==> src/rtl/mprj_wb_mailbox_if.sv <==
// Wishbone classic bus bundle between the management SoC (master) and the
// user-project mailbox (slave).
interface mprj_wb_mailbox_if;
   logic        wbs_cyc_i;
   logic        wbs_stb_i;
   logic        wbs_we_i;
   logic [3:0]  wbs_sel_i;
   logic [31:0] wbs_adr_i;
   logic [31:0] wbs_dat_i;
   logic        wbs_ack_o;
   logic [31:0] wbs_dat_o;

   modport slave (
      input  wbs_cyc_i, wbs_stb_i, wbs_we_i, wbs_sel_i, wbs_adr_i, wbs_dat_i,
      output wbs_ack_o, wbs_dat_o
   );

   modport master (
      output wbs_cyc_i, wbs_stb_i, wbs_we_i, wbs_sel_i, wbs_adr_i, wbs_dat_i,
      input  wbs_ack_o, wbs_dat_o
   );
endinterface

==> src/rtl/mprj_wb_mailbox.sv <==
// Wishbone mailbox: CTRL/STATUS registers plus a CPU->user TX FIFO and a
// user->CPU RX FIFO, with a level interrupt into the management core.
module mprj_wb_mailbox #(
   parameter logic [31:0] BASE_ADR = 32'h3000_0000,
   parameter int          DEPTH    = 4,
   parameter int          AW       = 2
) (
   input  logic             wb_clk_i,
   input  logic             wb_rst_i,
   mprj_wb_mailbox_if.slave wbs,
   output logic [31:0]      tx_data,
   output logic             tx_valid,
   input  logic             tx_ready,
   input  logic [31:0]      rx_data,
   input  logic             rx_valid,
   output logic             rx_ready,
   output logic             irq
);
   localparam int            CW       = AW + 1;
   localparam logic [CW-1:0] FULL_CNT = CW'(DEPTH);

   logic          r_ack;
   logic [31:0]   r_dat;
   logic          r_en;
   logic          r_irq_en;
   logic          r_tx_ovf;
   logic          r_rx_unf;
   logic          r_irq;
   logic [31:0]   r_tx_mem [DEPTH];
   logic [31:0]   r_rx_mem [DEPTH];
   logic [AW-1:0] r_tx_wp;
   logic [AW-1:0] r_tx_rp;
   logic [AW-1:0] r_rx_wp;
   logic [AW-1:0] r_rx_rp;
   logic [CW-1:0] r_tx_cnt;
   logic [CW-1:0] r_rx_cnt;

   logic          w_hit;
   logic          w_acc;
   logic          w_wr;
   logic          w_rd;
   logic [1:0]    w_off;
   logic          w_ctrl_wr;
   logic          w_sts_clr;
   logic          w_flush;
   logic          w_tx_empty;
   logic          w_tx_full;
   logic          w_rx_empty;
   logic          w_rx_full;
   logic          w_tx_req;
   logic          w_tx_push;
   logic          w_tx_pop;
   logic          w_rx_req;
   logic          w_rx_pop;
   logic          w_rx_push;
   logic [7:0]    w_tx_cnt8;
   logic [7:0]    w_rx_cnt8;
   logic [31:0]   w_rdata;
   logic          w_unused;

   // A request is serviced only on the cycle ack is low, giving one-cycle ack pulses.
   assign w_hit     = wbs.wbs_cyc_i & wbs.wbs_stb_i & (wbs.wbs_adr_i[31:4] == BASE_ADR[31:4]);
   assign w_acc     = w_hit & ~r_ack;
   assign w_wr      = w_acc & wbs.wbs_we_i;
   assign w_rd      = w_acc & ~wbs.wbs_we_i;
   assign w_off     = wbs.wbs_adr_i[3:2];
   assign w_unused  = &{1'b0, wbs.wbs_adr_i[1:0]};

   assign w_ctrl_wr = w_wr & (w_off == 2'd0) & wbs.wbs_sel_i[0];
   assign w_flush   = w_wr & (w_off == 2'd0) & wbs.wbs_dat_i[2];
   assign w_sts_clr = w_wr & (w_off == 2'd1) & wbs.wbs_sel_i[0];

   assign w_tx_empty = (r_tx_cnt == {CW{1'b0}});
   assign w_tx_full  = (r_tx_cnt == FULL_CNT);
   assign w_rx_empty = (r_rx_cnt == {CW{1'b0}});
   assign w_rx_full  = (r_rx_cnt == FULL_CNT);

   // Full/empty come from pre-edge counts, so a push into a full FIFO drops even if it pops.
   assign w_tx_req  = w_wr & (w_off == 2'd2) & (wbs.wbs_sel_i != 4'h0);
   assign w_tx_push = w_tx_req & ~w_tx_full;
   assign tx_valid  = r_en & ~w_tx_empty;
   assign w_tx_pop  = tx_valid & tx_ready;
   assign tx_data   = r_tx_mem[r_tx_rp];

   assign w_rx_req  = w_rd & (w_off == 2'd3);
   assign w_rx_pop  = w_rx_req & ~w_rx_empty;
   assign rx_ready  = r_en & ~w_rx_full;
   assign w_rx_push = rx_valid & rx_ready;

   assign w_tx_cnt8 = 8'(r_tx_cnt);
   assign w_rx_cnt8 = 8'(r_rx_cnt);

   assign wbs.wbs_ack_o = r_ack;
   assign wbs.wbs_dat_o = r_dat;
   assign irq           = r_irq;

   // Read-data mux for the addressed register.
   always_comb begin
      w_rdata = 32'h0000_0000;
      case (w_off)
         2'd0:    w_rdata = {29'h0000_0000, 1'b0, r_irq_en, r_en};
         2'd1:    w_rdata = {8'h00, w_rx_cnt8, w_tx_cnt8, 2'b00, r_rx_unf, r_tx_ovf,
                             w_rx_full, w_rx_empty, w_tx_full, w_tx_empty};
         2'd2:    w_rdata = 32'h0000_0000;
         2'd3:    w_rdata = w_rx_empty ? 32'h0000_0000 : r_rx_mem[r_rx_rp];
         default: w_rdata = 32'h0000_0000;
      endcase
   end

   // FIFO storage; contents need no reset since counts gate every read.
   always_ff @(posedge wb_clk_i) begin
      if (w_tx_push) r_tx_mem[r_tx_wp] <= wbs.wbs_dat_i;
      if (w_rx_push) r_rx_mem[r_rx_wp] <= rx_data;
   end

   // Bus handshake, control/sticky registers, FIFO pointers and the interrupt.
   always_ff @(posedge wb_clk_i or posedge wb_rst_i) begin
      if (wb_rst_i) begin
         r_ack    <= 1'b0;
         r_dat    <= 32'h0000_0000;
         r_en     <= 1'b0;
         r_irq_en <= 1'b0;
         r_tx_ovf <= 1'b0;
         r_rx_unf <= 1'b0;
         r_irq    <= 1'b0;
         r_tx_wp  <= {AW{1'b0}};
         r_tx_rp  <= {AW{1'b0}};
         r_rx_wp  <= {AW{1'b0}};
         r_rx_rp  <= {AW{1'b0}};
         r_tx_cnt <= {CW{1'b0}};
         r_rx_cnt <= {CW{1'b0}};
      end else begin
         r_ack <= w_acc;
         if (w_rd) r_dat <= w_rdata;
         if (w_ctrl_wr) begin
            r_en     <= wbs.wbs_dat_i[0];
            r_irq_en <= wbs.wbs_dat_i[1];
         end
         if (w_tx_req & w_tx_full) r_tx_ovf <= 1'b1;
         else if (w_sts_clr & wbs.wbs_dat_i[4]) r_tx_ovf <= 1'b0;
         if (w_rx_req & w_rx_empty) r_rx_unf <= 1'b1;
         else if (w_sts_clr & wbs.wbs_dat_i[5]) r_rx_unf <= 1'b0;
         // Flush overrides any push or pop landing on the same edge.
         if (w_flush) begin
            r_tx_wp  <= {AW{1'b0}};
            r_tx_rp  <= {AW{1'b0}};
            r_rx_wp  <= {AW{1'b0}};
            r_rx_rp  <= {AW{1'b0}};
            r_tx_cnt <= {CW{1'b0}};
            r_rx_cnt <= {CW{1'b0}};
         end else begin
            if (w_tx_push) r_tx_wp <= r_tx_wp + AW'(1);
            if (w_tx_pop)  r_tx_rp <= r_tx_rp + AW'(1);
            if (w_rx_push) r_rx_wp <= r_rx_wp + AW'(1);
            if (w_rx_pop)  r_rx_rp <= r_rx_rp + AW'(1);
            r_tx_cnt <= r_tx_cnt + CW'(w_tx_push) - CW'(w_tx_pop);
            r_rx_cnt <= r_rx_cnt + CW'(w_rx_push) - CW'(w_rx_pop);
         end
         r_irq <= r_irq_en & (~w_rx_empty | r_tx_ovf | r_rx_unf);
      end
   end
endmodule

==> src/flat_wrapper.sv <==
// flat-port wrapper written by rule: the top's interface ports become plain ports
module mprj_wb_mailbox_flat 
#(
   parameter logic [31:0] BASE_ADR = 32'h3000_0000,
   parameter int          DEPTH    = 4,
   parameter int          AW       = 2
)
  (wb_clk_i, wb_rst_i, tx_data, tx_valid, tx_ready, rx_data, rx_valid, rx_ready, irq, wbs_wbs_cyc_i, wbs_wbs_stb_i, wbs_wbs_we_i, wbs_wbs_sel_i, wbs_wbs_adr_i, wbs_wbs_dat_i, wbs_wbs_ack_o, wbs_wbs_dat_o);
  mprj_wb_mailbox_if wbs_i ();
  input  logic wb_clk_i;
  input  logic wb_rst_i;
  output logic [31:0] tx_data;
  output logic tx_valid;
  input  logic tx_ready;
  input  logic [31:0] rx_data;
  input  logic rx_valid;
  output logic rx_ready;
  output logic irq;
  input wire logic [$bits(wbs_i.wbs_cyc_i)-1:0] wbs_wbs_cyc_i;
  input wire logic [$bits(wbs_i.wbs_stb_i)-1:0] wbs_wbs_stb_i;
  input wire logic [$bits(wbs_i.wbs_we_i)-1:0] wbs_wbs_we_i;
  input wire logic [$bits(wbs_i.wbs_sel_i)-1:0] wbs_wbs_sel_i;
  input wire logic [$bits(wbs_i.wbs_adr_i)-1:0] wbs_wbs_adr_i;
  input wire logic [$bits(wbs_i.wbs_dat_i)-1:0] wbs_wbs_dat_i;
  output wire logic [$bits(wbs_i.wbs_ack_o)-1:0] wbs_wbs_ack_o;
  output wire logic [$bits(wbs_i.wbs_dat_o)-1:0] wbs_wbs_dat_o;
  assign wbs_i.wbs_cyc_i = wbs_wbs_cyc_i;
  assign wbs_i.wbs_stb_i = wbs_wbs_stb_i;
  assign wbs_i.wbs_we_i = wbs_wbs_we_i;
  assign wbs_i.wbs_sel_i = wbs_wbs_sel_i;
  assign wbs_i.wbs_adr_i = wbs_wbs_adr_i;
  assign wbs_i.wbs_dat_i = wbs_wbs_dat_i;
  assign wbs_wbs_ack_o = wbs_i.wbs_ack_o;
  assign wbs_wbs_dat_o = wbs_i.wbs_dat_o;
  mprj_wb_mailbox #(.BASE_ADR(BASE_ADR), .DEPTH(DEPTH), .AW(AW)) u_core (.wb_clk_i(wb_clk_i), .wb_rst_i(wb_rst_i), .wbs(wbs_i), .tx_data(tx_data), .tx_valid(tx_valid), .tx_ready(tx_ready), .rx_data(rx_data), .rx_valid(rx_valid), .rx_ready(rx_ready), .irq(irq));
endmodule
==> config.mk <==
export PLATFORM = asap7
export DESIGN_NAME = mprj_wb_mailbox_flat
export DESIGN_NICKNAME = d
export VERILOG_FILES = /design/src/rtl/mprj_wb_mailbox_if.sv /design/src/rtl/mprj_wb_mailbox.sv /design/src/flat_wrapper.sv
export SDC_FILE = /design/constraint.sdc
export NUM_CORES = 1
export LEC_CHECK = 0
export ABC_CLOCK_PERIOD_IN_PS = 480
export BUFFER_PORTS_ARGS = -buffer_cell BUFx2_ASAP7_75t_R
export CORE_MARGIN = 1
export CORE_UTILIZATION = 45
export CORNER = BC
export DETAILED_ROUTE_END_ITERATION = 6
export HOLD_SLACK_MARGIN = 5.0
export PLACE_DENSITY = 0.64
export REMOVE_ABC_BUFFERS = 1
export SLEW_MARGIN = 20
export SYNTH_ARGS = -nofsm -noshare
export SYNTH_HDL_FRONTEND = slang
export SYNTH_SLANG_ARGS = --single-unit
==> constraint.sdc <==
# times in ps, capacitances in fF
create_clock -name wb_clk_i -period 480 [get_ports wb_clk_i]
set_input_delay 72 -clock wb_clk_i [delete_from_list [all_inputs] [get_ports wb_clk_i]]
set_output_delay 72 -clock wb_clk_i [all_outputs]
set_load 0.5 [all_outputs]
# Word-level counts from Yosys, hierarchy flattened

Memory sizes are Yosys's and may differ from the RTL's.
Index checks and enable logic that the tools add are counted.

Add/sub/neg operators: 8
Eq/ne operators: 6
Multiplexer cells: 20
Bitwise operators: 32
Reductions and logical operators: 10

Operators by type and width:

| operator               | number |
|---|---|
| $pmux W32 S4           | 1 |
| $mux W32               | 1 |
| $eq A28 B26 Y1 const B | 1 |
| $and A1 B1 Y1          | 24 |
| $mux W2                | 8 |
| $reduce_bool A2 Y1     | 6 |
| $add A2 B1 Y2 const B  | 4 |
| $mux W1                | 8 |
| $add A3 B1 Y3          | 2 |
| $eq A3 B3 Y1 const B   | 2 |
| $logic_not A3 Y1       | 2 |
| $mux W3                | 2 |
| $not A1 Y1             | 6 |
| $sub A3 B1 Y3          | 2 |
| $eq A2 B2 Y1 const B   | 2 |
| $reduce_bool A4 Y1     | 1 |
| $eq A2 B1 Y1 const B   | 1 |
| $logic_not A2 Y1       | 1 |
| $or A1 B1 Y1           | 2 |

Register bits: 52
RAM bits: 256
Word-level logic and storage cells: 91
Memories kept: 2

Memories:

| name            | depth | width | rd ports | clocked after Yosys merged registers in | write ports | RTL line              | source |
|---|---|---|---|---|---|---|---|
| u_core.r_rx_mem | 4     | 32    | 1        | 0                                       | 1           | mprj_wb_mailbox.sv:30 | `logic [31:0] r_rx_mem [DEPTH];` |
| u_core.r_tx_mem | 4     | 32    | 1        | 0                                       | 1           | mprj_wb_mailbox.sv:29 | `logic [31:0] r_tx_mem [DEPTH];` |

# Longest topological paths before layout

Gate-level depths: netlist of the first run.

Word-level depth: 10
Depth in mapped cells: 10
Gate-level depth less buffers: 10

# Worst setup path after synthesis of the first run

Ideal clock, no wire load.

Path type: input -> register
From: in wbs_wbs_adr_i[20]
To: reg u_core.r_rx_cnt[2]
Arrival time: 284.2 ps
Path slack: 181.2 ps
Cell stages on the path: 10
Path buffers: 0
Cells stage by stage: OR4x1 OR5x1 NOR2x1 AND5x1 OAI21x1 INVx1 FAx1 XNOR2x2 XNOR2x2 AND2x2

Word-level cells in the longest chain between the ends: 8
Elaborated cells between the ends (all ways): 11

Ends and longest elaborated chain:

| element              | RTL line               | source |
|---|---|---|
| start, declared      | flat_wrapper.sv:23     | `input wire logic [$bits(wbs_i.wbs_adr_i)-1:0] wbs_wbs_adr_i;` |
| $eq A28 B26 Y1 (*)   | mprj_wb_mailbox.sv:62  | `assign w_hit = wbs.wbs_cyc_i & wbs.wbs_stb_i & (wbs.wbs_adr_i[31:4] == BASE_ADR[31:4]);` |
| $and A1 B1 Y1 (*)    | mprj_wb_mailbox.sv:62  |  |
| $and A1 B1 Y1 (*)    | mprj_wb_mailbox.sv:63  | `assign w_acc = w_hit & ~r_ack;` |
| $and A1 B1 Y1        | mprj_wb_mailbox.sv:65  | `assign w_rd = w_acc & ~wbs.wbs_we_i;` |
| $and A1 B1 Y1        | mprj_wb_mailbox.sv:85  | `assign w_rx_req = w_rd & (w_off == 2'd3);` |
| $and A1 B1 Y1        | mprj_wb_mailbox.sv:86  | `assign w_rx_pop = w_rx_req & ~w_rx_empty;` |
| $sub A3 B1 Y3        | mprj_wb_mailbox.sv:157 | `r_rx_cnt <= r_rx_cnt + CW'(w_rx_push) - CW'(w_rx_pop);` |
| $mux W3 (*)          | mprj_wb_mailbox.sv:144 | `if (w_flush) begin` |
| end signal, assigned | mprj_wb_mailbox.sv:131 | `r_rx_cnt <= {CW{1'b0}};` |
| end signal, assigned | mprj_wb_mailbox.sv:150 | `r_rx_cnt <= {CW{1'b0}};` |
| end signal, assigned | mprj_wb_mailbox.sv:157 |  |
| end, declared        | mprj_wb_mailbox.sv:36  | `logic [CW-1:0] r_rx_cnt;` |

Every way passes the cells marked *; elsewhere a longest branch is shown, timed or not.
A chain may end at the register's enable or synchronous reset.

# Worst setup path in the final report of the first run

From: reg u_core.r_tx_rp[1]
To: out tx_data[28]

Word-level cells in the longest chain between the ends: 1

Ends and longest elaborated chain:

| element                | RTL line               | source |
|---|---|---|
| start, declared        | mprj_wb_mailbox.sv:32  | `logic [AW-1:0] r_tx_rp;` |
| start signal, assigned | mprj_wb_mailbox.sv:127 | `r_tx_rp <= {AW{1'b0}};` |
| start signal, assigned | mprj_wb_mailbox.sv:146 | `r_tx_rp <= {AW{1'b0}};` |
| start signal, assigned | mprj_wb_mailbox.sv:153 | `if (w_tx_pop) r_tx_rp <= r_tx_rp + AW'(1);` |
| $mem_v2 Z4 W32         | n/a                    |  |
| end, declared          | flat_wrapper.sv:12     | `output logic [31:0] tx_data;` |

Every way passes these cells.

==> results of run 1 <==
sequential cells by signal, summed over array words and instances, names as in the netlist, 2 cells and up:
name and count:
u_core.wbs.wbs_dat_o 32, u_core.r_rx_mem 128, u_core.r_rx_rp 2, u_core.r_rx_wp 2
u_core.r_rx_cnt 3, u_core.r_tx_rp 2, u_core.r_tx_cnt 3, u_core.r_tx_wp 2
u_core.r_tx_mem 128
cell type report:
class / instances / area share
repair buffers: 188 / 0.0647
tie cells: 52 / 0.0101
clock buffers: 27 / 0.0316
inverters: 135 / 0.0264
multi-input cells: 985 / 0.424
flip-flops and latches: 308 / 0.420
clock inverters: 4 / 0.00273
well taps: 156 / 0.0203
cells by family after synthesis:
kind of cell    share of synthesized area
fa+ha+maj                        0.000999
simple gates                        0.200
flops                               0.462
xor+xnor                          0.00628
buf+inv                            0.0725
compound gates                      0.258
other cells                      0.000214
cell usage after synthesis (2+ instances only):
| cell | n | area share |
|---|---|---|
| BUFx2 | 95 | 0.034 |
| OR2x2 | 60 | 0.026 |
| OA21x2 | 137 | 0.068 |
| BUFx6f | 4 | 0.0029 |
| DFFASRHQNx1 | 52 | 0.096 |
| OR5x1 | 7 | 0.0040 |
| AO32x1 | 20 | 0.011 |
| BUFx12f | 2 | 0.0026 |
| OR4x1 | 12 | 0.0060 |
| AO21x1 | 187 | 0.080 |
| AOI21x1 | 15 | 0.0086 |
| AND5x1 | 2 | 0.0011 |
| AND3x1 | 17 | 0.0073 |
| AO221x1 | 3 | 0.0021 |
| OAI21x1 | 67 | 0.038 |
| BUFx3 | 10 | 0.0043 |
| XNOR2x2 | 7 | 0.0055 |
| OA211x2 | 84 | 0.048 |
| DFFHQNx1 | 256 | 0.37 |
| NAND2x1 | 210 | 0.090 |
| NOR2x1 | 140 | 0.060 |
| OR3x1 | 3 | 0.0013 |
| INVx1 | 135 | 0.029 |
| AND2x2 | 9 | 0.0039 |
cell usage in the layout (no fill, tap or decap), drive strengths merged:
cell type / count
OA31: 1
AO32: 20
INV: 138
OR5: 7
BUF: 215
CKINVDC: 1
AO221: 3
OR2: 60
NOR2: 140
OAI21: 67
OR4: 12
DFFASRHQN: 52
OR3: 3
DFFHQN: 256
AO21: 187
AOI21: 15
NAND3: 1
FA: 1
AND2: 9
NAND2: 210
TIEHI: 52
OA211: 84
AND4: 1
XOR2: 1
AND3: 17
AND5: 2
XNOR2: 7
OA21: 137
layer usage:
layer,global-route usage,vias up,part of all wire
M1,-,5343,-
M2,0.212,7313,0.41
M3,0.181,557,0.47
M4,0.0252,130,0.081
M5,0.0233,0,0.044
M6,0,0,0
M7,0,-,0
per-stage QoR:
step / std cells / power, mW / setup slack (ps) / area (um^2)
6_report: 1855 / 3.61 / 136 / 225
5_1_grt: 1855 / 3.73 / 121 / 225
4_1_cts: 1855 / 3.64 / 134 / 225
3_5_place_dp: 1824 / 2.88 / 110 / 217
3_3_place_gp: 1824 / 2.87 / 114 / 217
2_1_floorplan: 1480 / 2.69 / -94.7 / 198
power breakdown:
group | internal, mW | switching (mW) | leakage [nW] | total (mW)
registers | 1.34 | 0.183 | 41.7 | 1.52
logic | 0.726 | 0.596 | 92.7 | 1.32
clock network | 0.418 | 0.351 | 7.33 | 0.769
final timing paths:
kind                                                        end  slack, ps
max                                                 tx_data[28]        136
min                            u_core.r_rx_mem[3][22]$_DFFE_PP_         20
max reg2reg                    u_core.r_tx_mem[3][23]$_DFFE_PP_        161
min reg2reg                u_core.wbs.wbs_dat_o[10]$_DFFE_PP0P_         39
max in group asynchronous   u_core.wbs.wbs_dat_o[2]$_DFFE_PP0P_        388
min in group asynchronous  u_core.wbs.wbs_dat_o[26]$_DFFE_PP0P_         45
==> out/metrics.csv, run 1 <==
metric;value;unit
whs;19.9;ps
io_pins;175;
hp-class;in -> reg;
syn_area;204;um^2
rr_worst_depth;7;
skew;7.67;ps
grt_overflow;0;
end_kind;output pin;
clock_path_buffers;3;
drv_slew;0;
cts.clk_slew.worst_paths;17;ps
seq_area;94.4;um^2
clkSinkCount;308;
cts_resized;0;
rsz0062_at_grt;no;
fp.dieH;23.3;um
holdPathStages;2;
leakagePower;142;nW
worstPathRequired;408;ps
wl_m2;1690;um
worst_slew_margin_rel;0.368;
path_cells;INVx1, OA211x2, AO21x1, BUFx2;
start_kind;register;
rr_startpoint;u_core.wbs.wbs_ack_o$_DFF_PP0_;
status;complete, no violations;
worst_pin_slew;202;ps
async_flop_share;0.169;
arrival;272;ps
tritoncts;built;
p_per_area;16100;mW/mm^2
synth_ff_type;DFFHQNx1;
area.growth.synth_to_final;9.90;%
final_util;0.501;
period_share;0.716;
antenna_cells;0;
hold_viol_final;0;
h-tree-depth;1;
syn_avg_cell_area;0.133;um^2
die_area;543;um^2
cts_root_buf;BUFx8;
grt_pass1_wl;6380;um
num_vias;13300;
fin_nets;1796;
synthCells;1540;
seq_area_frac_synth;0.462;
critical_path_cell_count;4;
crit_buf_inv;2;
rows;78;
core-area;448;um^2
cts_hold_buffers;0;
slowest_stage;OA211x2;
cpLargestDelayFamily;compound AO/OA/AOI/OAI gates;
max-vdd-ir-drop;6680;uV
setup_viol_count_final;0;
synth_cell_types;30;
place_congestion;0.535;
via_per_inst;7.19;
tns;0;ps
antenna_left;0;
path_max_fanout;32;
slowest_delay;61;ps
setup.worst_path.start;u_core.r_tx_rp[1]$_DFFE_PP0P_;
drive_above_1_share;0.311;
dr.pass1.iters;4;
grt_pass1_vias;12100;
clock_latency;67;ps
cap_violations;0;
criticalPathCategory;reg -> out;
ys_seq_elements;308;
initial_utilization;0.456;
die_x;23.3;um
wl;4150;um
ys.warnings.count;1;
fmax;2910;MHz
initialDrtViolationCount;232;
finalCriticalPeriod;344;ps
grt.total_usage;0.0905;
wl_m3;1940;um
min_from;rx_data[22];
place_hpwl;2620;um
multi_input_area;95.2;um^2
cts_made_buffers;18;
wl_per_cell;2.24;um
drc;0;
cts_setup_buffers;0;
fill_cells;2320;
io_buffers;172;
grt_max_degree;107;
wl_m4;336;um
Power figures use the tool's default switching activity.
==> run 2: changes to the inputs <==
--- a/config.mk
+++ b/config.mk
@@ -5,7 +5,7 @@
 export SDC_FILE = /design/constraint.sdc
 export NUM_CORES = 1
 export LEC_CHECK = 0
-export ABC_CLOCK_PERIOD_IN_PS = 480
+export ABC_CLOCK_PERIOD_IN_PS = 340
 export BUFFER_PORTS_ARGS = -buffer_cell BUFx2_ASAP7_75t_R
 export CORE_MARGIN = 1
 export CORE_UTILIZATION = 45
==> constraint.sdc (replaced) <==
# times in ps, capacitances in fF
create_clock -name wb_clk_i -period 340 [get_ports wb_clk_i]
set_input_delay 51 -clock wb_clk_i [delete_from_list [all_inputs] [get_ports wb_clk_i]]
set_output_delay 51 -clock wb_clk_i [all_outputs]
set_load 0.5 [all_outputs]
==> out/metrics.csv, run 2 (synthesis gave the netlist of run 1 again) <==
metric;value;unit;change
grt_pass1_wl;6580;um;+3.1%
path_max_fanout;96;;+200%
arrival;274;ps;+2 ps
cts_resized;0;;unchanged
grt_max_degree;107;;unchanged
cap_violations;0;;unchanged
hold_viol_final;0;;unchanged
worst_slew_margin_rel;0.346;;-0.0212
area.growth.synth_to_final;12.3;%;
status;complete, no violations;;
grt_overflow;0;;unchanged
via_per_inst;7.11;;-1.1%
p_per_area;21900;mW/mm^2;+36%
fmax;3080;MHz;
holdPathStages;3;;+1
place_congestion;0.527;;-1.4%
wl_m2;1740;um;+2.8%
rsz0062_at_grt;no;;
antenna_left;0;;unchanged
hp-class;in -> reg;;
final_cell_mix;DFFHQNx1 (256), BUFx2 (241), NAND2x1 (210), AO21x1 (187), NOR2x1 (140);;
skew;9.02;ps;+1.35 ps
period_share;0.955;;
io_pins;175;;unchanged
fp.dieH;23.3;um;unchanged
die_area;543;um^2;unchanged
worst_pin_slew;209;ps;+6.79 ps
die_x;23.3;um;unchanged
core-area;448;um^2;unchanged
leakagePower;145;nW;+2.5%
end_kind;output pin;;
dr.pass1.iters;4;;unchanged
final_area;229;um^2;+2.2%
wl_m3;2030;um;+4.7%
clock_path_buffers;3;;unchanged
wl_m4;335;um;-0.30%
worstPathRequired;289;ps;-119 ps
h-tree-depth;1;;unchanged
grt_pass1_vias;12900;;+6.6%
r2r-end;u_core.r_rx_mem[3][20]$_DFFE_PP_;;
clkSinkCount;308;;unchanged
cts_setup_buffers;0;;unchanged
rr_worst_depth;6;;-1
cts_made_buffers;17;;-1
dpl-instance-area;218;um^2;+0.73%
drc;0;;unchanged
min_from;rx_data[22];;
drv_slew;0;;unchanged
antenna_cells;0;;unchanged
final_util;0.512;;+0.0108
drive_above_1_share;0.341;;+0.0301
cts.clk_slew.worst_paths;17;ps;about the same
grt.total_usage;0.0924;;+0.00195
r2r_slack;76;ps;-84 ps
max-vdd-ir-drop;8900;uV;+33%
cts_root_buf;BUFx8;;
place_hpwl;2690;um;+2.6%
num_vias;13800;;+3.1%
wl_per_cell;2.18;um;-2.4%
tritoncts;built;;
start_kind;register;;
rows;78;;unchanged
io_buffers;172;;unchanged
rr_startpoint;u_core.r_rx_cnt[1]$_DFF_PP0_;;
criticalPathCategory;reg -> out;;
clock_latency;70;ps;+2 ps
fin_nets;1875;;+4.4%
tns;0;ps;unchanged
initialDrtViolationCount;341;;+47%
min_to;u_core.r_rx_mem[1][22]$_DFFE_PP_;;
wl;4220;um;+1.8%
setup_viol_count_final;0;;unchanged
final_common_cell;DFFHQNx1;;
finalCriticalPeriod;325;ps;
initial_utilization;0.456;;unchanged
-- run 2: cell count changes in the layout (fill, tap and decap cells not counted) --
cell,delta
INVx5,-1
INVx8,+1
INVx1,+1
INVx4,+1
CKINVDCx8,-1
BUFx2,+66
BUFx12,+1
BUFx4f,-1
BUFx3,+13
BUFx6f,+3
BUFx16f,-2
BUFx24,-2
-- run 2: critical path, cell delays in order (launching register included) --
cell and delay, ps:
DFFASRHQNx1 53, BUFx6f 35, NAND2x1 29, OA211x2 23, AO21x1 13, BUFx2 13
-- run 2: worst max-delay path by stage --
stage	start	endpoint	depth (start not counted)	slack [ps]
final	u_core.r_tx_rp[0]$_DFFE_PP0P_	tx_data[28]	5	15
after CTS	u_core.r_tx_rp[1]$_DFFE_PP0P_	tx_data[2]	4	16
after detailed placement	wbs_wbs_adr_i[27]	u_core.r_rx_cnt[2]$_DFF_PP0_	11	36
after global routing	u_core.r_tx_rp[0]$_DFFE_PP0P_	tx_data[18]	5	5
after global placement	wbs_wbs_adr_i[20]	u_core.r_rx_cnt[2]$_DFF_PP0_	11	38
after floorplan	u_core.r_tx_rp[0]$_DFFE_PP0P_	tx_data[0]	3	-214
-- run 2: layout make-up --
class / count / area (um^2)
Sequential cell: 308 / 94.4
Fill cell: 2358 / 219
Inverter: 135 / 5.93
Tie cell: 52 / 2.27
Timing Repair Buffer: 268 / 20.8
Tap cell: 156 / 4.55
Clock inverter: 5 / 0.467
Clock buffer: 25 / 5.83
Multi-Input combinational cell: 985 / 95.2
-- run 2: layer usage --
| metal | track usage | share of wire |
|---|---|---|
| M4 | 0.0223 | 0.079 |
| M5 | 0.0167 | 0.028 |
| M6 | 0 | 0 |
| M3 | 0.190 | 0.48 |
| M2 | 0.222 | 0.41 |
| M7 | 0 | 0 |
-- run 2: what timing repair did --
item                                    4_1_cts  5_1_grt
endpoints found under the setup margin        0        0
hold buffers                                 63        1
hold endpoints to repair                    253        3
-- run 2: power by group --
group / switching [mW] / leakage [nW] / internal (mW)
clock network: 0.488 / 5.99 / 0.480
registers: 0.254 / 41.7 / 1.89
logic: 0.855 / 97.7 / 1.05
-- run 2: stage by stage --
stage | setup WS (ps) | hold slack [ps] | instances | power, mW
CTS | 16.1 | 5.30 | 1933 | 5.04
global placement | 37.5 | 39.4 | 1840 | 4.06
detailed placement | 36.2 | 39.6 | 1840 | 4.08
global route | 4.73 | 6.54 | 1934 | 5.18
floorplan | -214 | 38.0 | 1480 | 3.80
finish | 15.2 | 8.12 | 1934 | 5.01
==> run 3: changes to the inputs <==
--- a/config.mk
+++ b/config.mk
@@ -7,14 +7,17 @@
 export LEC_CHECK = 0
 export ABC_CLOCK_PERIOD_IN_PS = 340
 export BUFFER_PORTS_ARGS = -buffer_cell BUFx2_ASAP7_75t_R
+export CELL_PAD_IN_SITES_DETAIL_PLACEMENT = 1
+export CELL_PAD_IN_SITES_GLOBAL_PLACEMENT = 1
 export CORE_MARGIN = 1
 export CORE_UTILIZATION = 45
 export CORNER = BC
+export CTS_CLUSTER_SIZE = 12
 export DETAILED_ROUTE_END_ITERATION = 6
 export HOLD_SLACK_MARGIN = 5.0
-export PLACE_DENSITY = 0.64
+export PLACE_DENSITY = 0.77
 export REMOVE_ABC_BUFFERS = 1
-export SLEW_MARGIN = 20
+export SLEW_MARGIN = 10
 export SYNTH_ARGS = -nofsm -noshare
 export SYNTH_HDL_FRONTEND = slang
 export SYNTH_SLANG_ARGS = --single-unit
==> out/metrics.csv, run 3 (synthesis gave the netlist of run 1 again) <==
metric;value;unit;change
drv_slew;0;;unchanged
via_per_inst;7.03;;-1.1%
clock_path_buffers;3;;unchanged
final-instance-count-excl-fill;2019;;+4.4%
wl;4520;um;+6.9%
setup_viol_count_final;0;;unchanged
cts_root_buf;BUFx8;;
dp_cells;1844;;+0.22%
start_kind;register;;
place_hpwl;2920;um;+8.8%
final_cell_mix;BUFx2 (316), DFFHQNx1 (256), NAND2x1 (210), AO21x1 (187), NOR2x1 (140);;
worstPathRequired;289;ps;about the same
place_congestion;0.524;;-0.64%
die_x;23.3;um;unchanged
setup.worst_path.start;u_core.r_tx_rp[0]$_DFFE_PP0P_;;
worst_pin_slew;194;ps;-14.9 ps
slowest_delay;47;ps;-6 ps
finalCriticalPeriod;306;ps;-19.1 ps
antenna_left;0;;unchanged
final_common_cell;BUFx2;;
rows;78;;unchanged
crit_buf_inv;2;;unchanged
path_max_fanout;97;;+1.0%
skew;11.5;ps;+2.52 ps
leakagePower;153;nW;+5.1%
cap_violations;0;;unchanged
hp-class;in -> reg;;
io_buffers;172;;unchanged
wl_per_cell;2.24;um;+2.4%
fp.dieH;23.3;um;unchanged
tns;0;ps;unchanged
io_pins;175;;unchanged
cpLargestDelayFamily;buffers and inverters;;
dr.pass1.iters;4;;unchanged
cts_made_buffers;29;;+12
seq_area;94.4;um^2;unchanged
final_util;0.532;;+0.0203
criticalPathCategory;reg -> out;;
p_per_area;22700;mW/mm^2;+4.1%
initial_utilization;0.456;;unchanged
grt_pass1_wl;7070;um;+7.5%
dpl-instance-area;219;um^2;+0.21%
final_area;239;um^2;+4.0%
fmax;3270;MHz;+6.2%
fill_cells;3107;;+32%
clkSinkCount;308;;unchanged
area.growth.synth_to_final;16.7;%;
cts.clk_slew.worst_paths;10;ps;-6 ps
status;complete, no violations;;
tritoncts;built;;
antenna_cells;0;;unchanged
path_cells;BUFx6f, OR2x2, OAI21x1, AO21x1, BUFx2;;
worst_slew_margin_rel;0.393;;+0.0465
initialDrtViolationCount;258;;-24%
whs;3.53;ps;-4.59 ps
min_from;wbs_wbs_dat_i[10];;
cts_setup_buffers;0;;unchanged
grt_overflow;0;;unchanged
num_vias;14200;;+3.2%
period_share;0.899;;-0.0561
clock_latency;76;ps;+7 ps
grt.total_usage;0.0992;;+0.00678
h-tree-depth;1;;unchanged
drc;0;;unchanged
max-vdd-ir-drop;8300;uV;-6.7%
end_kind;output pin;;
slowest_stage;DFFASRHQNx1;;
die_area;543;um^2;unchanged
arrival;255;ps;-19 ps
drive_above_1_share;0.372;;+0.0311
fin_nets;1955;;+4.3%
multi_input_area;95.2;um^2;unchanged
grt_pass1_vias;14100;;+9.3%
grt_max_degree;98;;-8.4%
rsz0062_at_grt;no;;
rr_startpoint;u_core.wbs.wbs_ack_o$_DFF_PP0_;;
hold_viol_final;0;;unchanged
core-area;448;um^2;unchanged
==> run 3: what timing repair did <==
action,in CTS,in global routing
resized for setup,0,1
setup endpoints to repair,0,21
hold buffers,117,11
hold endpoints to repair,259,19
==> run 3: worst reg2reg max path: cells and delay by family, from the launching register on <==
kind                       cells  stage delay, ps
AOI/OAI and AO/OA              1              11
buffers and inverters          2              24
adders and majority gates      1              18
DFF                            1              42
and+or+nand+nor                4             107
xor gates and xnor gates       2              45
==> run 3: power by group <==
part,switching (mW),internal (mW)
registers,0.259,1.90
clock network,0.537,0.809
logic,0.872,1.05
==> run 3: layout make-up <==
class,count,share of cell area
timing repair buffer,336,0.109
tap,156,0.0191
tie,52,0.00954
clock buffer,45,0.0421
multi-input combinational,985,0.399
clock inverter,2,0.000917
inverter,135,0.0249
sequential,308,0.396
==> run 3: path summary, 6_finish.rpt <==
| path | endpoint | slack (ps) | cells past startpoint |
|---|---|---|---|
| hold / removal | u_core.r_tx_mem[3][10]$_DFFE_PP_ | 4 | 3 |
| setup / recovery | tx_data[18] | 34 | 5 |
| max in group asynchronous | u_core.r_tx_rp[0]$_DFFE_PP0P_ | 273 | 2 |
| min in group asynchronous | u_core.wbs.wbs_dat_o[31]$_DFFE_PP0P_ | 22 | 2 |
| setup reg to reg | u_core.r_rx_cnt[2]$_DFF_PP0_ | 82 | 10 |
| hold reg to reg | u_core.wbs.wbs_dat_o[17]$_DFFE_PP0P_ | 40 | 1 |
==> run 3: stage by stage <==
stage / worst slack (ps) / total power, mW
after floorplan: -214 / 3.80
after global placement: 36.2 / 4.06
after detailed placement: 36.2 / 4.09
after CTS: 3.85 / 5.46
after global routing: 22.8 / 5.61
final: 34.3 / 5.42
==> run 3: metal layers <==
layer | global-route usage | routed length [um]
M2 | 0.219 | 1720
M3 | 0.217 | 2300
M4 | 0.0265 | 351
M5 | 0.0182 | 141
M6 | 0 | 0
M7 | 0 | 0
